The PDK used here is IHP SG13G2 with a modified .lib file: the timing, capacitance and power values were changed, while the .lef, .gds and wire RC files are unchanged. All results below are for the modified .lib, and differ from what the original PDK gives.

**config.mk**
```make
export PLATFORM = ihp-sg13g2
export DESIGN_NAME = seq_divider
export DESIGN_NICKNAME = d
export VERILOG_FILES = /design/src/rtl/div_pkg.sv /design/src/rtl/seq_divider.sv
export SDC_FILE = /design/constraint.sdc
export NUM_CORES = 1
export LEC_CHECK = 0
export BUFFER_PORTS_ARGS = -buffer_cell sg13g2_buf_2
export CAP_MARGIN = 5
export CORE_AREA = 18 18 95 98
export DETAILED_ROUTE_END_ITERATION = 8
export DIE_AREA = 0 0 113 116
export GPL_ROUTABILITY_DRIVEN = 0
export GPL_TIMING_DRIVEN = 1
export LIB_FILES = /design/modified/sg13g2_stdcell_typ_1p20V_25C.lib
export PLACE_DENSITY = 0.7
export SLEW_MARGIN = 20
export SYNTH_ARGS = -nofsm -noshare
export SYNTH_HDL_FRONTEND = slang
export SYNTH_SLANG_ARGS = --single-unit
export TNS_END_PERCENT = 1
```
**constraint.sdc**
```tcl
create_clock -name clk -period 1.3 [get_ports clk]
set_clock_uncertainty 0.1 [all_clocks]
set_input_delay 0.065 -clock clk [delete_from_list [all_inputs] [get_ports clk]]
set_output_delay 0.065 -clock clk [all_outputs]
set_load 0.02 [all_outputs]
```
**src/rtl/div_pkg.sv**
```systemverilog
// Shared definitions for the iterative restoring divider.
package div_pkg;

  localparam int DIV_WIDTH = 4;

  typedef enum logic [1:0] {
    S_IDLE = 2'b00,
    S_BUSY = 2'b01,
    S_DONE = 2'b10
  } div_state_t;

endpackage

```
**src/rtl/seq_divider.sv**
```systemverilog
// Restoring unsigned divider, one quotient bit per clock.
// Responder on the go/done/div_by_zero handshake.
module seq_divider
  import div_pkg::*;
#(
  parameter int WIDTH = DIV_WIDTH,
  parameter int CW    = $clog2(WIDTH + 1)
) (
  input  logic             clk,
  input  logic             rst,
  input  logic             go,
  input  logic [WIDTH-1:0] x,
  input  logic [WIDTH-1:0] y,
  output logic [WIDTH-1:0] q,
  output logic [WIDTH-1:0] r,
  output logic             done,
  output logic             busy,
  output logic             div_by_zero,
  output logic             err
);

  div_state_t       st;
  logic [WIDTH-1:0] pr;
  logic [WIDTH-1:0] qr;
  logic [WIDTH-1:0] dr;
  logic [CW-1:0]    cnt;

  logic [WIDTH:0]   p_sh;
  logic [WIDTH:0]   trial;
  logic [WIDTH-1:0] p_nx;
  logic [WIDTH-1:0] q_nx;
  logic             last;

  assign div_by_zero = (y == '0);

  // Partial remainder is always below the divisor, so its
  // shifted value fits in WIDTH+1 bits with no overflow.
  always_comb begin
    p_sh  = {pr, qr[WIDTH-1]};
    trial = p_sh - {1'b0, dr};
    p_nx  = p_sh[WIDTH-1:0];
    q_nx  = {qr[WIDTH-2:0], 1'b0};
    if (!trial[WIDTH]) begin
      p_nx    = trial[WIDTH-1:0];
      q_nx[0] = 1'b1;
    end
    last = (cnt == CW'(WIDTH - 1));
  end

  always_ff @(posedge clk or negedge rst) begin
    if (!rst) begin
      st   <= S_IDLE;
      pr   <= '0;
      qr   <= '0;
      dr   <= '0;
      cnt  <= '0;
      q    <= '0;
      r    <= '0;
      done <= 1'b0;
      busy <= 1'b0;
      err  <= 1'b0;
    end else begin
      unique case (st)
        S_IDLE, S_DONE: begin
          if (go) begin
            if (y == '0) begin
              st   <= S_DONE;
              done <= 1'b1;
              err  <= 1'b1;
              busy <= 1'b0;
              q    <= '1;
              r    <= x;
            end else begin
              st   <= S_BUSY;
              qr   <= x;
              dr   <= y;
              pr   <= '0;
              cnt  <= '0;
              done <= 1'b0;
              err  <= 1'b0;
              busy <= 1'b1;
            end
          end
        end
        S_BUSY: begin
          pr  <= p_nx;
          qr  <= q_nx;
          cnt <= cnt + CW'(1);
          if (last) begin
            st   <= S_DONE;
            q    <= q_nx;
            r    <= p_nx;
            busy <= 1'b0;
            done <= 1'b1;
          end
        end
        default: st <= S_IDLE;
      endcase
    end
  end

endmodule

```
**ihp-sg13g2_excerpts/config.mk**
```make
# Some lines of ihp-sg13g2/config.mk
# A value set with ?= is a default, which the design's own settings replace.
export DONT_USE_CELLS += \
sg13g2_lgcp_1 \
sg13g2_sighold \
sg13g2_slgcp_1 \
sg13g2_dfrbp_2
export MIN_ROUTING_LAYER    ?= Metal2
export MAX_ROUTING_LAYER    ?= Metal5
```
**ihp-sg13g2_excerpts/tech.lef**
```lef
# Some lines of ihp-sg13g2/lef/sg13g2_tech.lef
LAYER Metal2
  TYPE ROUTING ;
  DIRECTION VERTICAL ;
  PITCH 0.48 ;
  WIDTH 0.20 ;
END Metal2
LAYER Metal3
  TYPE ROUTING ;
  DIRECTION HORIZONTAL ;
  PITCH 0.42 ;
  WIDTH 0.20 ;
END Metal3
LAYER Metal4
  TYPE ROUTING ;
  DIRECTION VERTICAL ;
  PITCH 0.48 ;
  WIDTH 0.20 ;
END Metal4
LAYER Metal5
  TYPE ROUTING ;
  DIRECTION HORIZONTAL ;
  PITCH 0.42 ;
  WIDTH 0.20 ;
END Metal5
# Some lines of ihp-sg13g2/lef/sg13g2_stdcell.lef
SITE CoreSite
  CLASS CORE ;
  SIZE 0.48 BY 3.78 ;
END CoreSite
```
**ihp-sg13g2_excerpts/setRC.tcl**
```tcl
# Some lines of ihp-sg13g2/setRC.tcl
# Resistance in kohm and capacitance in pF, per um of wire. Final timing uses extracted values instead.
set_layer_rc -layer Metal2 -resistance 2.53519E-03 -capacitance 1.69121E-04
set_layer_rc -layer Metal3 -resistance 1.54329E-03 -capacitance 1.82832E-04
set_layer_rc -layer Metal4 -resistance 6.31424E-04 -capacitance 1.66454E-04
set_layer_rc -layer Metal5 -resistance 6.84051E-04 -capacitance 8.57431E-05
set_wire_rc -signal -resistance 2.07259E-03 -capacitance 1.73072E-04
set_wire_rc -clock -resistance 2.48603E-03 -capacitance 1.44812E-04
```
**ihp-sg13g2_excerpts/modified/cells.lib**
```liberty
/* Modified .lib (not the original IHP SG13G2 values) */
/* An excerpt, not the whole library; the values are the modified ones that the flow read. It holds,
   for a selection of cell families, the type with the most total area after synthesis of the first
   run. Some cells of the worst setup path after synthesis of the first run are included. Delay
   tables are given for some arcs of that path, cut to the rows and columns near its slews and
   loads. Where several tables fit an arc's edges, the slowest sets its delay; tables that set no
   delay on this path are left out. The other tables are samples, cut to their first index points.
   Everything else is left out. */
/* /design/modified/sg13g2_stdcell_typ_1p20V_25C.lib (modified) */
library (sg13g2_stdcell_typ_1p20V_25C) {
  delay_model : table_lookup;
  capacitive_load_unit (1,pf);
  leakage_power_unit : "1pW";
  time_unit : "1ns";
  voltage_unit : "1V";
  nom_voltage : 1.2;
  power_lut_template (POWER_7x7ds1) {
    variable_1 : input_transition_time;
    variable_2 : total_output_net_capacitance;
  }
  lu_table_template (TIMING_DELAY_7x7ds1) {
    variable_1 : input_net_transition;
    variable_2 : total_output_net_capacitance;
  }
  power_lut_template (passive_POWER_7x1ds1) {
    variable_1 : input_transition_time;
  }
  cell (sg13g2_a21oi_1) {
    area : 9.072;
    cell_leakage_power : 95.0159;
    pin (Y) {
      direction : "output";
      function : "!((A1*A2)+B1)";
      internal_power () {
        related_pin : "B1";
        rise_power (POWER_7x7ds1) {
          index_1 ("0.0186, 0.0966, 0.174");
          index_2 ("0.001, 0.0234");
          values ( \
            "0.00233707, 0.00280336", \
            "0.00227512, 0.00254401", \
            "0.0024356, 0.00246423" \
          );
        }
      }
    }
    pin (A1) {
      direction : "input";
      capacitance : 0.00310434;
    }
    pin (A2) {
      direction : "input";
      capacitance : 0.00314097;
    }
    pin (B1) {
      direction : "input";
      capacitance : 0.00296464;
    }
  }
  cell (sg13g2_a221oi_1) {
    area : 14.5152;
    pin (Y) {
      direction : "output";
      function : "!((A1*A2)+(B1*B2)+C1)";
      timing () {
        related_pin : "B1";
        timing_sense : negative_unate;
        timing_type : combinational;
        when : "(A1 * !A2 * B2 * !C1)";
        cell_rise (TIMING_DELAY_7x7ds1) {
          index_1 ("0.0186, 0.0966, 0.174");
          index_2 ("0.001, 0.0234");
          values ( \
            "0.0878008, 0.272533", \
            "0.112337, 0.299874", \
            "0.130259, 0.323764" \
          );
        }
      }
    }
    pin (A1) {
      direction : "input";
      capacitance : 0.00305555;
    }
    pin (A2) {
      direction : "input";
      capacitance : 0.00309254;
    }
    pin (B1) {
      direction : "input";
      capacitance : 0.00301227;
    }
    pin (B2) {
      direction : "input";
      capacitance : 0.00311121;
    }
    pin (C1) {
      direction : "input";
      capacitance : 0.00294158;
    }
  }
  cell (sg13g2_and3_1) {
    area : 12.7008;
    cell_leakage_power : 89.4638;
    pin (X) {
      direction : "output";
      function : "(A*B*C)";
      timing () {
        related_pin : "A";
        timing_sense : positive_unate;
        timing_type : combinational;
        cell_rise (TIMING_DELAY_7x7ds1) {
          index_1 ("0.0186, 0.0966, 0.174");
          index_2 ("0.001, 0.0234");
          values ( \
            "0.0647283, 0.119166", \
            "0.087624, 0.142429", \
            "0.104291, 0.160201" \
          );
        }
      }
    }
    pin (A) {
      direction : "input";
      capacitance : 0.00213;
    }
    pin (B) {
      direction : "input";
      capacitance : 0.0021121;
    }
    pin (C) {
      direction : "input";
      capacitance : 0.00211888;
    }
  }
  cell (sg13g2_buf_8) {
    area : 23.5872;
    cell_leakage_power : 664.982;
    pin (X) {
      direction : "output";
      function : "A";
      timing () {
        related_pin : "A";
        timing_sense : positive_unate;
        timing_type : combinational;
        cell_rise (TIMING_DELAY_7x7ds1) {
          index_1 ("0.0186, 0.0966, 0.174");
          index_2 ("0.001, 0.1872, 0.312");
          values ( \
            "0.0519595, 0.119701, 0.160498", \
            "0.087121, 0.155956, 0.196614", \
            "0.109997, 0.180658, 0.221228" \
          );
        }
      }
    }
    pin (A) {
      direction : "input";
      capacitance : 0.00736657;
    }
  }
  cell (sg13g2_dfrbpq_1) {
    area : 48.9888;
    cell_leakage_power : 336.941;
    pin (Q) {
      direction : "output";
      function : "IQ";
      timing () {
        related_pin : "CLK";
        timing_sense : non_unate;
        timing_type : rising_edge;
        cell_rise (TIMING_DELAY_7x7ds1) {
          index_1 ("0.0186, 0.0966, 0.174");
          index_2 ("0.001, 0.0234");
          values ( \
            "0.107855, 0.152874", \
            "0.133779, 0.179194", \
            "0.151491, 0.196822" \
          );
        }
      }
    }
    pin (CLK) {
      direction : "input";
      capacitance : 0.00268659;
      internal_power () {
        rise_power (passive_POWER_7x1ds1) {
          index_1 ("0.0186, 0.0966, 0.174");
          values ( \
            "0.0196633, 0.0189757, 0.0190227" \
          );
        }
      }
    }
    pin (D) {
      direction : "input";
      capacitance : 0.00137703;
    }
    pin (RESET_B) {
      direction : "input";
      capacitance : 0.00493406;
    }
    ff (IQ,IQN) {
      clear : "RESET_B'";
      clocked_on : "CLK";
      next_state : "D";
    }
  }
  cell (sg13g2_inv_1) {
    area : 5.4432;
    cell_leakage_power : 35.2818;
    pin (Y) {
      direction : "output";
      function : "!(A)";
      timing () {
        related_pin : "A";
        timing_sense : negative_unate;
        timing_type : combinational;
        cell_rise (TIMING_DELAY_7x7ds1) {
          index_1 ("0.0186, 0.0966");
          index_2 ("0.001, 0.0234");
          values ( \
            "0.0226212, 0.0933866", \
            "0.0438167, 0.140117" \
          );
        }
      }
    }
    pin (A) {
      direction : "input";
      capacitance : 0.00252336;
    }
  }
  cell (sg13g2_mux2_2) {
    area : 19.9584;
    cell_leakage_power : 262.898;
    pin (X) {
      direction : "output";
      function : "(!S*A0)+(S*A1)";
      timing () {
        related_pin : "S";
        timing_sense : negative_unate;
        timing_type : combinational;
        when : "(A0 * !A1)";
        cell_fall (TIMING_DELAY_7x7ds1) {
          index_1 ("0.174, 0.3294");
          index_2 ("0.001, 0.0468, 0.078");
          values ( \
            "0.193162, 0.263948, 0.298155", \
            "0.220739, 0.291487, 0.325521" \
          );
        }
      }
    }
    pin (A0) {
      direction : "input";
      capacitance : 0.00257803;
    }
    pin (A1) {
      direction : "input";
      capacitance : 0.002674;
    }
    pin (S) {
      direction : "input";
      capacitance : 0.00468923;
    }
  }
  cell (sg13g2_nand2_1) {
    area : 7.2576;
    cell_leakage_power : 55.247;
    pin (Y) {
      direction : "output";
      function : "!(A*B)";
      timing () {
        related_pin : "A";
        timing_sense : negative_unate;
        timing_type : combinational;
        cell_rise (TIMING_DELAY_7x7ds1) {
          index_1 ("0.0186, 0.0966, 0.174");
          index_2 ("0.001, 0.0234");
          values ( \
            "0.0165841, 0.063408", \
            "0.0319051, 0.0945445", \
            "0.0395509, 0.119215" \
          );
        }
      }
    }
    pin (A) {
      direction : "input";
      capacitance : 0.00251076;
    }
    pin (B) {
      direction : "input";
      capacitance : 0.00259096;
    }
  }
  cell (sg13g2_nor2_1) {
    area : 7.2576;
    cell_leakage_power : 55.5587;
    pin (Y) {
      direction : "output";
      function : "!(A+B)";
    }
    pin (A) {
      direction : "input";
      capacitance : 0.00261498;
    }
    pin (B) {
      direction : "input";
      capacitance : 0.00251039;
    }
  }
  cell (sg13g2_nor2b_2) {
    area : 12.7008;
    pin (Y) {
      direction : "output";
      function : "!(A+!B_N)";
      timing () {
        related_pin : "B_N";
        timing_sense : positive_unate;
        timing_type : combinational;
        cell_rise (TIMING_DELAY_7x7ds1) {
          index_1 ("0.0186, 0.0966");
          index_2 ("0.001, 0.0468");
          values ( \
            "0.0542045, 0.147648", \
            "0.080443, 0.173968" \
          );
        }
      }
    }
    pin (A) {
      direction : "input";
      capacitance : 0.00487762;
    }
    pin (B_N) {
      direction : "input";
      capacitance : 0.0023052;
    }
  }
  cell (sg13g2_o21ai_1) {
    area : 9.072;
    cell_leakage_power : 151.968;
    pin (Y) {
      direction : "output";
      function : "!((A1+A2)*B1)";
      timing () {
        related_pin : "A2";
        timing_sense : negative_unate;
        timing_type : combinational;
        cell_rise (TIMING_DELAY_7x7ds1) {
          index_1 ("0.0186, 0.0966");
          index_2 ("0.001, 0.0234");
          values ( \
            "0.0502961, 0.186073", \
            "0.0755918, 0.216713" \
          );
        }
      }
      internal_power () {
        related_pin : "B1";
        rise_power (POWER_7x7ds1) {
          index_1 ("0.0186, 0.0966, 0.174");
          index_2 ("0.001, 0.0234");
          values ( \
            "0.00234755, 0.00305944", \
            "0.00213496, 0.00273227", \
            "0.00234049, 0.00253175" \
          );
        }
      }
    }
    pin (A1) {
      direction : "input";
      capacitance : 0.00354013;
    }
    pin (A2) {
      direction : "input";
      capacitance : 0.00350763;
    }
    pin (B1) {
      direction : "input";
      capacitance : 0.00337011;
    }
  }
  cell (sg13g2_or3_1) {
    area : 12.7008;
    cell_leakage_power : 78.0307;
    pin (X) {
      direction : "output";
      function : "(A+B+C)";
      timing () {
        related_pin : "A";
        timing_sense : positive_unate;
        timing_type : combinational;
        cell_rise (TIMING_DELAY_7x7ds1) {
          index_1 ("0.0186, 0.0966");
          index_2 ("0.001, 0.0234");
          values ( \
            "0.0542274, 0.111045", \
            "0.0885713, 0.145721" \
          );
        }
      }
    }
    pin (A) {
      direction : "input";
      capacitance : 0.00321685;
    }
    pin (B) {
      direction : "input";
      capacitance : 0.00313426;
    }
    pin (C) {
      direction : "input";
      capacitance : 0.00297982;
    }
  }
  cell (sg13g2_xnor2_1) {
    area : 14.5152;
    cell_leakage_power : 122.703;
    pin (Y) {
      direction : "output";
      function : "!(A^B)";
    }
    pin (A) {
      direction : "input";
      capacitance : 0.00640884;
    }
    pin (B) {
      direction : "input";
      capacitance : 0.00580067;
    }
  }
  cell (sg13g2_xor2_1) {
    area : 14.5152;
    pin (X) {
      direction : "output";
      function : "(A^B)";
      timing () {
        related_pin : "B";
        timing_sense : positive_unate;
        timing_type : combinational;
        when : "!A";
        cell_fall (TIMING_DELAY_7x7ds1) {
          index_1 ("0.0186, 0.0966");
          index_2 ("0.001, 0.0234");
          values ( \
            "0.0963478, 0.168832", \
            "0.133492, 0.207695" \
          );
        }
      }
    }
    pin (A) {
      direction : "input";
      capacitance : 0.00654961;
    }
    pin (B) {
      direction : "input";
      capacitance : 0.0058546;
    }
  }
}
```
The following results are with the modified .lib, not the original.
* The excerpt's cells in the synthesized netlist of the first run
** Cells by type
- dfrbpq_1 :: count 28, area of all instances 1371.7 µm²
- o21ai_1 :: count 19, area of all instances 172.4 µm²
- a21oi_1 :: count 15, area of all instances 136.1 µm²
- nor2_1 :: count 16, area of all instances 116.1 µm²
- mux2_2 :: count 5, area of all instances 99.8 µm²
- nand2_1 :: count 13, area of all instances 94.3 µm²
- xnor2_1 :: count 4, area of all instances 58.1 µm²
- inv_1 :: count 10, area of all instances 54.4 µm²
- buf_8 :: count 2, area of all instances 47.2 µm²
- a221oi_1 :: count 3, area of all instances 43.5 µm²
- xor2_1 :: count 3, area of all instances 43.5 µm²
- or3_1 :: count 3, area of all instances 38.1 µm²
- nor2b_2 :: count 2, area of all instances 25.4 µm²
- and3_1 :: count 1, area of all instances 12.7 µm²
- types not in the excerpt (14) :: count 44, area of all instances 508.0 µm²
- total :: count 168, area of all instances 2821.3 µm²

* Cell delays on the worst setup path before layout of the first run
Ideal clock, no wire load.
** Start of the path
- Path type :: flip-flop to flip-flop
- Clock arrival at the launching flip-flop :: 0.0000 ns
** Arcs
- dfrbpq_1 :: arc CLK to Q, edge in and out rise to rise, input slew 0.0000 ns, load 0.0128 pF, cell delay 0.1253 ns, output arrival 0.1253 ns
- nor2b_2 :: arc B_N to Y, edge in and out rise to rise, input slew 0.0430 ns, load 0.0122 pF, cell delay 0.0852 ns, output arrival 0.2106 ns
- a21oi_2 :: arc A2 to Y, edge in and out rise to fall, input slew 0.0503 ns, load 0.0144 pF, cell delay 0.0752 ns, output arrival 0.2857 ns
- a221oi_1 :: arc B1 to Y, edge in and out fall to rise, input slew 0.0582 ns, load 0.0153 pF, cell delay 0.2190 ns, output arrival 0.5048 ns
- mux2_2 :: arc S to X, edge in and out rise to fall, input slew 0.2368 ns, load 0.0104 pF, cell delay 0.2188 ns, output arrival 0.7236 ns
- xor2_1 :: arc B to X, edge in and out fall to fall, input slew 0.0429 ns, load 0.0033 pF, cell delay 0.1155 ns, output arrival 0.8391 ns
- o21ai_1 :: arc A2 to Y, edge in and out fall to rise, input slew 0.0544 ns, load 0.0014 pF, cell delay 0.0642 ns, output arrival 0.9033 ns
** End of the path
- Data arrival time :: 0.9033 ns
- Required time :: 1.1138 ns
- Path slack :: 0.2106 ns

The following results are with the modified .lib, not the original.
==> flow_summary_export.csv, run 1 <==
group,metric,value,unit
routing,overall_routed_net_length,5060,um
clock_network,clk-insertion-delay-late,0.18,ns
clock_network,path_clk_slew,0.05,ns
yosys,ys_seq_elements,28,
yosys,syn-mean-instance-area,16.8,um2
routing,drt-vias-per-instance,6.28,
routing,vias,1300,
final_layout,utilization,55.3,%
clock_network,numClockSinks,28,
routing,detail_route.wl_per_cell,24.4,um
yosys,synth_nets,179,
floorplanning,floorplan.initialDensity,48.9,%
critical_path,cp_max_fo,5,
run_status,outcome,"finished, final reports clean",
worst_hold_path,hold_path_startpoint,"x[1]",
timing,number_of_max_fanout_violations_in_the_final_report,0,
grt,grt_pass1_vias,1319,
clock_network,ctsLongestPathBuffers,2,
floorplanning,die_height,116,um
critical_path,worst_endpoint_data_arrival_time,1.16,ns
place,dpl_worst_slack,0.0610,ns
critical_path,crit_path_start,"dr[0]",
power_and_ir_drop,power_frac_comb,32.2,%
final_layout,final_standard_cell_count_with_taps_included_and_fillers_excluded,207,
critical_path,type_of_the_setup_path_with_the_least_slack,"flop to flop",
final_layout,layout_common_cells,"28 x sg13g2_dfrbpq_1, 23 x sg13g2_buf_2, 19 x sg13g2_o21ai_1",
yosys,ys_seq_area_share,48.6,%
power_and_ir_drop,power.share.switching,22.1,%
timing,setup_tns,0,ns
critical_path,cp-start-kind,"flop",
timing,timing.final.max_slew_violations,0,
final_layout,layout_commonest_cell,"sg13g2_dfrbpq_1",
timing,final.period_utilization,91.1,%
power_and_ir_drop,power_frac_seq,60.7,%
power_and_ir_drop,power.net_switching,1.20,mW
floorplanning,area_enclosed_by_the_die_boundary,0.0131,mm2
grt,grt.total_usage,5.71,%
flow_run,max-cap-violations,0,
timing,final.setup.worst_slack,0.116,ns
power_and_ir_drop,power.leakage,158,nW
timing,timing.max_slew.rel_slack,88.6,%
final_layout,nFillCells,322,
routing,remaining_number_of_nets_flagged_by_the_antenna_check_after_routing,0,
timing,setup-violations-final,0,
floorplanning,number_of_rows_in_the_core_area,20,
timing,period_minus_slack,1.18,ns
clock_network,cts.repair.resized,0,
final_layout,final_net_count,220,
final_layout,number_of_diodes_added_for_antenna_fixing,0,
timing,timing_worst_slew_pin_value,0.286,ns
critical_path,timing.critical_path.required,1.28,ns
clock_network,clock_tree.root_cell,"sg13g2_buf_4",
power_and_ir_drop,clock_power_share,7.1,%
grt,grt_antenna_before_repair,0,
yosys,synthDistinctLibCells,28,
yosys,synthesis.area,0.00282,mm2
yosys,synth_cells,168,
final_layout,area_growth_syn_to_layout,13.1,%
routing,metal4RoutedLength,36,um
place,dp_cells,193,
routing,detail_route.first_pass.iterations,4,
routing,drtIter0Drc,43,
floorplanning,ioPinCount,23,
floorplanning,core_area,0.00577,mm2
clock_network,cts_max_level,2,
power_and_ir_drop,pwr_density_cell,1710,mW/mm2
floorplanning,fp.dieW,113,um
routing,drc,0,
grt,grt_first_pass_wirelength,8420,um
timing,holdWs,0.0149,ns
power_and_ir_drop,p_int,4.24,mW
critical_path,worst_setup_path_end_kind,"flop",
grt,global_route.overflow_total,0,
clock_network,tritoncts,"done",
worst_hold_path,hp-class,"primary input to flop",
final_layout,final_layout_size_suffix_gt1_share,17.9,%
floorplanning,tapCellCount,0,
timing,finalHoldViolCount,0,
timing,rsz0062_at_grt,"no",
grt,grt_max_degree,9,
critical_path,timing.rr.start,"dr[0]",
place,dp_hpwl,3900,um
clock_network,cts-buffers-inserted,5,
yosys,yosysWarnings,1,
power_and_ir_drop,power.ir.vdd_worst,0.0141,V
routing,detailroute.wirelength.metal3,1950,um
timing,maxClockFrequency,0.845,GHz
routing,metal2_wirelength,3070,um
place,port_buffers,22,
-- timing repair --
action | in CTS | in global routing
endpoints found under the hold margin | 11 | 0
setup buffers | 0 | 2
setup endpoints to repair | 0 | 2
hold buffers | 7 | 0
-- state kept, by name (all words and copies together), names as in the netlist --
| name | flops |
|---|---|
| dr | 4 |
| pr | 4 |
| q | 4 |
| qr | 4 |
| r | 4 |
| cnt | 3 |
| st | 2 |
| busy | 1 |
| done | 1 |
| err | 1 |
-- power by group through the flow --
| stage | registers [mW] | clock network (mW) | logic [mW] |
|---|---|---|---|
| finish | 3.31 | 0.386 | 1.75 |
| global route | 3.35 | 0.421 | 1.94 |
| CTS | 3.31 | 0.395 | 1.71 |
| detailed placement | 3.33 | 0 | 1.68 |
| global placement | 3.31 | 0 | 1.65 |
| floorplan | 3.33 | 0 | 1.36 |
-- cells by family after synthesis --
kind of cell	count (synthesis)	share of synthesized area, %
compound gates	44	15.6
xor+xnor	7	3.60
buf+inv	18	5.92
mux	10	6.75
flops	28	48.6
simple gates	61	19.6
-- final cells by class --
class	instances	area [um2]	share of cell area, %
Multi-Input combinational cell	122	1280	40.2
Inverter	10	54.4	1.71
Sequential cell	28	1370	43.0
Clock buffer	5	72.6	2.27
Timing Repair Buffer	42	410	12.8
-- stage by stage --
stage	power [mW]	instance area, um2
2_1_floorplan	4.69	2820
3_3_place_gp	4.96	2990
3_5_place_dp	5.02	2990
4_1_cts	5.41	3180
5_1_grt	5.71	3190
6_report	5.44	3190
-- worst max-delay path, cell delays in order (launching register included) --
cell and delay [ns]:
sg13g2_dfrbpq_1 0.15, sg13g2_nor2b_2 0.09, sg13g2_a21oi_2 0.09, sg13g2_a21oi_1 0.10, sg13g2_xor2_1 0.23, sg13g2_mux2_1 0.21, sg13g2_a221oi_1 0.13
-- routing by layer --
layer   part of all wire [%]  GRT usage, %
Metal3                    39          8.14
Metal4                  0.71             0
Metal2                    61          15.4
Metal5                     0             0
-- path summary, 6_finish.rpt --
check | end | slack (ns) | depth (start not counted)
min reg2reg | q[2] | 0.10 | 2
min | r[1] | 0.01 | 5
min in group asynchronous | q[1] | 0.31 | 2
max reg2reg | r[3] | 0.12 | 6
max | r[3] | 0.12 | 6
max in group asynchronous | pr[3] | 0.54 | 3
-- synthesized netlist by cell type (all sizes together) --
cell    instances  share of area, %
nand4           2              0.77
o21ai          19               6.1
mux2           10               6.8
inv            10               1.9
xor2            3               1.5
nand3b          3               1.4
a21oi          16               5.3
buf             8               4.0
a22oi           2              0.77
dfrbpq         28                49
xnor2           4               2.1
nand2          13               3.3
nand2b          9               2.9
nor4            2               1.2
a21o            4               1.8
and3            1              0.45
a221oi          3               1.5
nand3           5               1.6
or3             3               1.4
nor3            3              0.96
nor2           16               4.1
nor2b           4               1.5
(Power assumes the default switching activity.)
==> run 2, diff against run 1 <==
--- a/config.mk
+++ b/config.mk
@@ -5,15 +5,16 @@
 export SDC_FILE = /design/constraint.sdc
 export NUM_CORES = 1
 export LEC_CHECK = 0
+export ABC_AREA = 1
 export BUFFER_PORTS_ARGS = -buffer_cell sg13g2_buf_2
 export CAP_MARGIN = 5
-export CORE_AREA = 18 18 95 98
+export CORE_AREA = 18 18 92 95
 export DETAILED_ROUTE_END_ITERATION = 8
-export DIE_AREA = 0 0 113 116
+export DIE_AREA = 0 0 110 113
 export GPL_ROUTABILITY_DRIVEN = 0
-export GPL_TIMING_DRIVEN = 1
 export LIB_FILES = /design/modified/sg13g2_stdcell_typ_1p20V_25C.lib
-export PLACE_DENSITY = 0.7
+export PLACE_DENSITY = 0.71
+export RECOVER_POWER = 50
 export SLEW_MARGIN = 20
 export SYNTH_ARGS = -nofsm -noshare
 export SYNTH_HDL_FRONTEND = slang
The following results are with the modified .lib, not the original.
==> run 2 against run 1 <==
Effect of this change:
- design area down 4.7%
- hold slack improved by 0.022 ns
- clock power decreased by 2%
- die area fell by 5.2%
- sequential share of layout area rose by 2.1 points
- flip-flop and latch count stayed put
- non-clock buffer count decreased by 3
- worst setup slack improved by 0.084 ns
- area after synthesis fell by 7.5%
- first-iteration DRC count rose by 84%
- critical path depth is 3 higher
- critical path type is now primary input to flop
==> flow_summary_export.csv, run 2 <==
group,metric,value,unit
yosys,ys_seq_elements,28,
timing,timing.final.max_slew_violations,0,
routing,remaining_number_of_nets_flagged_by_the_antenna_check_after_routing,0,
place,placed_cell_area,0.00284,mm2
critical_path,cp_max_fo,7,
power_and_ir_drop,power.ir.vdd_worst,0.0164,V
power_and_ir_drop,power_frac_seq,61.8,%
clock_network,cts_max_level,2,
clock_network,clk-insertion-delay-late,0.17,ns
floorplanning,ioPinCount,23,
final_layout,area_growth_syn_to_layout,16.6,%
clock_network,ctsLongestPathBuffers,2,
routing,metal4RoutedLength,57,um
place,port_buffers,22,
power_and_ir_drop,pwr_density_cell,1730,mW/mm2
floorplanning,die_height,113,um
final_layout,final_layout_size_suffix_gt1_share,21.2,%
grt,global_route.overflow_total,0,
timing,final.period_utilization,84.6,%
timing,finalHoldViolCount,0,
yosys,yosysMostFrequentCell,"sg13g2_dfrbpq_1",
critical_path,critical_path_buf_inv_count,3,
final_layout,nFillCells,317,
place,dp_hpwl,3510,um
critical_path,cp-start-kind,"primary input",
timing,maxClockFrequency,0.909,GHz
worst_hold_path,hp-class,"primary input to flop",
place,dp_cells,189,
grt,grt.total_usage,5.42,%
yosys,synth_comb_area_leader,"simple AND/OR/NAND/NOR gates",
floorplanning,core_area,0.00555,mm2
final_layout,final_net_count,216,
routing,detail_route.wl_per_cell,21.7,um
final_layout,utilization,54.8,%
power_and_ir_drop,power.share.switching,22.2,%
yosys,xor_xnor_share_of_the_synthesized_area,2.23,%
grt,grt_pass1_vias,1207,
power_and_ir_drop,power.net_switching,1.17,mW
floorplanning,tapCellCount,0,
clock_network,postCtsSetupRepairBufs,0,
clock_network,clock_tree.root_cell,"sg13g2_buf_4",
yosys,yosys.area.top_type_share,52.6,%
yosys,ys_top_cells_by_count,"28 x sg13g2_dfrbpq_1, 22 x sg13g2_nand2_1, 18 x sg13g2_inv_1, 13 x sg13g2_o21ai_1, 10 x sg13g2_nor2_2",
timing,timing.max_slew.rel_slack,91.3,%
routing,drtIter0Drc,79,
timing,setup_tns,0,ns
routing,detailroute.wirelength.metal3,1630,um
timing,timing_worst_slew_pin_value,0.219,ns
grt,grt_max_degree,9,
final_layout,design_area,0.00304,mm2
yosys,synthDistinctLibCells,21,
yosys,synthesis.area,0.00261,mm2
yosys,synth_cells,161,
timing,number_of_max_fanout_violations_in_the_final_report,0,
critical_path,type_of_the_setup_path_with_the_least_slack,"primary input to flop",
power_and_ir_drop,power_frac_comb,31.0,%
timing,period_minus_slack,1.10,ns
clock_network,numClockSinks,28,
power_and_ir_drop,power.leakage,152,nW
floorplanning,number_of_rows_in_the_core_area,20,
critical_path,timing.critical_path.required,1.30,ns
timing,rsz0062_at_grt,"no",
final_layout,number_of_diodes_added_for_antenna_fixing,0,
critical_path,timing.critical_path.mode_cell,"sg13g2_nor2b_1",
final_layout,layout_commonest_cell,"sg13g2_dfrbpq_1",
power_and_ir_drop,p_int,4.10,mW
routing,vias,1103,
yosys,synth_simple_gate_area_share,27.3,%
yosys,syn-mean-instance-area,16.2,um2
routing,drt-vias-per-instance,5.43,
power_and_ir_drop,clock_power_share,7.2,%
clock_network,path_clk_slew,0.04,ns
final_layout,final_standard_cell_count_with_taps_included_and_fillers_excluded,203,
yosys,yosysWarnings,1,
yosys,ys_seq_area_share,52.6,%
routing,overall_routed_net_length,4410,um
yosys,synthFlopType,"sg13g2_dfrbpq_1",
timing,final.setup.worst_slack,0.200,ns
yosys,synth_compound_area_share,8.14,%
yosys,synth_largest_area_cell,"sg13g2_dfrbpq_1",
floorplanning,fp.dieW,110,um
critical_path,worst_endpoint_data_arrival_time,1.10,ns
floorplanning,floorplan.initialDensity,47.0,%
final_layout,layout_common_cells,"28 x sg13g2_dfrbpq_1, 22 x sg13g2_nand2_1, 20 x sg13g2_buf_1",
critical_path,critPathSlowestCell,"sg13g2_dlygate4sd3_1",
grt,grt_antenna_before_repair,0,
power_and_ir_drop,p_total,5.27,mW
timing,setup-violations-final,0,
routing,detail_route.first_pass.iterations,4,
routing,drc,0,
floorplanning,area_enclosed_by_the_die_boundary,0.0124,mm2
critical_path,critPathMaxStageDelay,0.34,ns
grt,grt_first_pass_wirelength,7290,um
run_status,outcome,"finished, final reports clean",
place,dpl_worst_slack,0.255,ns
flow_run,max-cap-violations,0,
clock_network,tritoncts,"done",
critical_path,timing.critical_path.max_delay_family,"buffers and inverters",
routing,metal2_wirelength,2730,um
yosys,synthTopCellsByArea,"sg13g2_dfrbpq_1 53%, sg13g2_nand2_1 6.1%, sg13g2_o21ai_1 4.5%",
critical_path,worst_setup_path_end_kind,"flop",
clock_network,cts-buffers-inserted,5,
yosys,synth_nets,172,
timing,holdWs,0.0370,ns
critical_path,timing.critical_path.cells,"dlygate4sd3_1 -> buf_2 -> nor4_2 -> nand2b_1 -> nand2_1 -> buf_1 -> nor2_1 -> nor2b_1 -> nor2b_1",
yosys,post_synth_mux_area_share,3.48,%
## run 2: changes by cell type after synthesis, moves of 4 or more
| cell | previous run | this run |
|---|---|---|
| sg13g2_inv_4 | 0 | 4 |
| sg13g2_mux2_2 | 5 | 0 |
| sg13g2_nor2_1 | 16 | 8 |
| sg13g2_nor2b_1 | 2 | 9 |
| sg13g2_nor2_2 | 0 | 10 |
| sg13g2_o21ai_1 | 19 | 13 |
| sg13g2_nand2_1 | 13 | 22 |
| sg13g2_inv_1 | 10 | 18 |
| sg13g2_nand2_2 | 0 | 8 |
| sg13g2_a21oi_1 | 15 | 6 |
| sg13g2_nand2b_1 | 9 | 5 |
## run 2: cell type report
cell class	count	area, um2	area share [%]
Sequential cell	28	1370	45.1
Multi-Input combinational cell	109	1070	35.3
Inverter	22	142	4.65
Timing Repair Buffer	39	383	12.6
Clock buffer	5	72.6	2.39
## run 2: worst paths after layout
check,start,endpoint,slack (ns),cells after the start
worst max register to register,st[0],r[0],0.23,9
worst min register to register,qr[0],qr[0],0.10,2
worst max-delay path,y[3],r[0],0.20,9
max in group asynchronous,rst,done,0.50,3
min in group asynchronous,rst,qr[0],0.33,2
worst min-delay path,x[0],qr[0],0.04,4
## run 2: what timing repair did
| action | CTS | global route |
|---|---|---|
| hold buffers | 9 | 0 |
| hold endpoints to repair | 12 | 0 |
| gates resized for setup | 0 | 0 |
## run 2: worst reg2reg max path: cells and delay by family (launching register included)
kind                   cells  stage delay (ns)
buffers and inverters      2             0.20
AND/OR/NAND/NOR            7             0.57
flip-flops                 1             0.13
## run 2: power by group through the flow
stage | clock network (mW) | registers, mW | logic [mW]
6_report | 0.379 | 3.25 | 1.64
5_1_grt | 0.423 | 3.29 | 1.81
4_1_cts | 0.392 | 3.26 | 1.70
3_5_place_dp | 0 | 3.29 | 1.67
3_3_place_gp | 0 | 3.28 | 1.63
2_1_floorplan | 0 | 3.34 | 1.14
## run 2: per-layer routing
| metal | vias to the layer above | global-route usage [%] | part of all wire (%) |
|---|---|---|---|
| Metal5 | - | 0 | 0 |
| Metal4 | 0 | 0 | 1.3 |
| Metal3 | 10 | 7.25 | 37 |
| Metal2 | 471 | 15.8 | 62 |
| Metal1 | 622 | - | - |
## run 2: logic make-up (layout without fill, tap and decap cells)
| kind of cell | Yosys count | count (layout) |
|---|---|---|
| compound gates | 22 | 22 |
| mux | 5 | 5 |
| flops | 28 | 28 |
| simple gates | 78 | 78 |
| xor+xnor | 4 | 4 |
| buf+inv | 24 | 66 |
==> run 3, diff against run 2 <==
--- a/config.mk
+++ b/config.mk
@@ -5,15 +5,15 @@
 export SDC_FILE = /design/constraint.sdc
 export NUM_CORES = 1
 export LEC_CHECK = 0
-export ABC_AREA = 1
+export ABC_AREA = 0
 export BUFFER_PORTS_ARGS = -buffer_cell sg13g2_buf_2
 export CAP_MARGIN = 5
-export CORE_AREA = 18 18 92 95
+export CORE_AREA = 18 18 95 98
 export DETAILED_ROUTE_END_ITERATION = 8
-export DIE_AREA = 0 0 110 113
+export DIE_AREA = 0 0 113 116
 export GPL_ROUTABILITY_DRIVEN = 0
 export LIB_FILES = /design/modified/sg13g2_stdcell_typ_1p20V_25C.lib
-export PLACE_DENSITY = 0.71
+export PLACE_DENSITY = 0.7
 export RECOVER_POWER = 50
 export SLEW_MARGIN = 20
 export SYNTH_ARGS = -nofsm -noshare
==> constraint.sdc (replaced) <==
create_clock -name clk -period 1.05 [get_ports clk]
set_clock_uncertainty 0.1 [all_clocks]
set_input_delay 0.0525 -clock clk [delete_from_list [all_inputs] [get_ports clk]]
set_output_delay 0.0525 -clock clk [all_outputs]
set_load 0.02 [all_outputs]
The following results are with the modified .lib, not the original.
==> run 3 against run 2 <==
Effect of this change:
- the run now ends with setup timing unresolved
- via count increased by 31%
- largest power group unchanged
- critical path depth decreased by 2
- count of clock-buffer cells in the layout unchanged
- combinational power increased by 56%
- non-clock buffer count increased by 34
- hold slack improved by 0.059 ns
==> flow_summary_export.csv, run 3 (synthesis results as in run 1) <==
group,metric,value,unit
run_status,outcome,"finished, violations left",
run_status,violations,"setup timing",
critical_path,worst_endpoint_data_arrival_time,1.07,ns
floorplanning,floorplan.initialDensity,48.9,%
grt,grt_first_pass_wirelength,9320,um
final_layout,regArea,0.00138,mm2
floorplanning,core_area,0.00577,mm2
timing,period_minus_slack,1.08,ns
routing,detail_route.first_pass.iterations,4,
critical_path,timing.critical_path.required,1.04,ns
critical_path,cp_max_fo,3,
place,dp_hpwl,4420,um
floorplanning,tapCellCount,0,
final_layout,layout_commonest_cell,"sg13g2_buf_1",
floorplanning,die_height,116,um
final_layout,layout_common_cells,"47 x sg13g2_buf_1, 26 x sg13g2_dfrbpq_1, 19 x sg13g2_o21ai_1",
critical_path,timing.rr.start,"dr[0]",
clock_network,path_clk_slew,0.05,ns
timing,timing.max_slew.rel_slack,91.5,%
clock_network,cts_max_level,2,
timing,timing_worst_slew_pin_value,0.214,ns
final_layout,area_growth_syn_to_layout,22.5,%
routing,drtIter0Drc,124,
clock_network,tritoncts,"done",
clock_network,numClockSinks,28,
floorplanning,area_enclosed_by_the_die_boundary,0.0131,mm2
power_and_ir_drop,power.ir.vdd_worst,0.0197,V
worst_hold_path,hp-class,"primary input to flop",
timing,setup-violations-final,2,
place,port_buffers,22,
timing,maxClockFrequency,0.926,GHz
routing,overall_routed_net_length,5580,um
final_layout,number_of_diodes_added_for_antenna_fixing,0,
routing,vias,1442,
critical_path,crit_path_start,"dr[0]",
grt,grt_antenna_before_repair,0,
grt,grt_max_degree,9,
clock_network,ctsLongestPathBuffers,2,
final_layout,final_layout_size_suffix_gt1_share,15.5,%
timing,number_of_max_fanout_violations_in_the_final_report,0,
clock_network,clock_tree.root_cell,"sg13g2_buf_4",
timing,rsz0062_at_grt,"yes",
grt,grt_pass1_vias,1482,
power_and_ir_drop,pwr_density_cell,2050,mW/mm2
flow_run,max-cap-violations,0,
place,dp_cells,222,
routing,remaining_number_of_nets_flagged_by_the_antenna_check_after_routing,0,
critical_path,type_of_the_setup_path_with_the_least_slack,"flop to flop",
critical_path,cp-start-kind,"flop",
worst_hold_path,hold_path_startpoint,"y[2]",
timing,final.period_utilization,103,%
routing,detail_route.wl_per_cell,23.4,um
floorplanning,fp.dieW,113,um
timing,timing.final.max_slew_violations,0,
critical_path,worst_setup_path_end_kind,"flop",
final_layout,design_area,0.00346,mm2
grt,grt.total_usage,6.31,%
routing,drt-vias-per-instance,6.06,
final_layout,final_standard_cell_count_with_taps_included_and_fillers_excluded,238,
routing,drc,0,
floorplanning,ioPinCount,23,
grt,global_route.overflow_total,0,
place,placed_cell_area,0.00320,mm2
clock_network,cts-buffers-inserted,5,
final_layout,multi_input_area,0.00130,mm2
clock_network,clk-insertion-delay-late,0.18,ns
final_layout,nFillCells,314,
floorplanning,number_of_rows_in_the_core_area,20,
place,dpl_worst_slack,-0.0229,ns
final_layout,final_net_count,251,
timing,final.setup.worst_slack,-0.0303,ns
timing,finalHoldViolCount,0,
power_and_ir_drop,power.leakage,146,nW
## run 3: changes by cell type in the layout (fill, tap and decap cells not counted), moves of 7 or more
cell / change
sg13g2_a21oi_1: +7
sg13g2_buf_1: +27
sg13g2_nor2b_1: -8
sg13g2_nor2_1: +8
sg13g2_nand2_2: -8
sg13g2_inv_1: -9
sg13g2_nor2_2: -10
sg13g2_nand2_1: -9
## run 3: worst paths after layout
kind	to	slack, ns	cells past startpoint
max in group asynchronous	qr[1]	0.30	3
worst max-delay path	pr[1]	-0.03	7
worst min-delay path	err	0.1	4
min in group asynchronous	r[2]	0.31	2
worst max register to register	pr[1]	-0.03	7
worst min register to register	q[1]	0.1	2
## run 3: what timing repair did
item,CTS,global route
hold buffers,10,0
pin swaps,2,2
hold endpoints to repair,11,0
gates resized for setup,2,8
endpoints found under the setup margin,3,12
gates cloned,0,0
setup buffers,1,0
## run 3: routing by layer
layer	GRT usage, %	up-vias	routed length (um)
Metal4	0.176	0	150
Metal1	-	752	-
Metal5	0	-	0
Metal2	17.6	666	3320
Metal3	8.45	24	2110
## run 3: layout make-up
type	instances	share of cell area [%]
timing repair buffer	73	18.8
clock buffer	5	2.10
multi-input combinational	122	37.7
sequential	28	39.8
inverter	10	1.63
## run 3: power by group
group | internal, mW | switching (mW)
Combinational | 1.38 | 1.19
Clock | 0.266 | 0.208
Sequential | 3.83 | 0.207
## run 3: worst max-delay path, cell delays in order (launching register included)
cell and delay, ns:
sg13g2_dfrbpq_1 0.13, sg13g2_nor2b_2 0.07, sg13g2_a21oi_2 0.07, sg13g2_a221oi_1 0.14
sg13g2_buf_2 0.12, sg13g2_mux2_2 0.18, sg13g2_xnor2_1 0.12, sg13g2_o21ai_1 0.08
## run 3: metrics by stage
step	util [%]	total power [mW]	TNS (ns)	hold WS (ns)
3_3_place_gp	55.5	6.48	0	0.0890
5_1_grt	59.9	7.39	-0.540	0.0902
6_report	59.9	7.07	-0.0535	0.0963
3_5_place_dp	55.5	6.57	-0.0446	0.0939
4_1_cts	59.8	7.09	-0.0667	0.0857
2_1_floorplan	-	5.81	-0.0763	0.0145
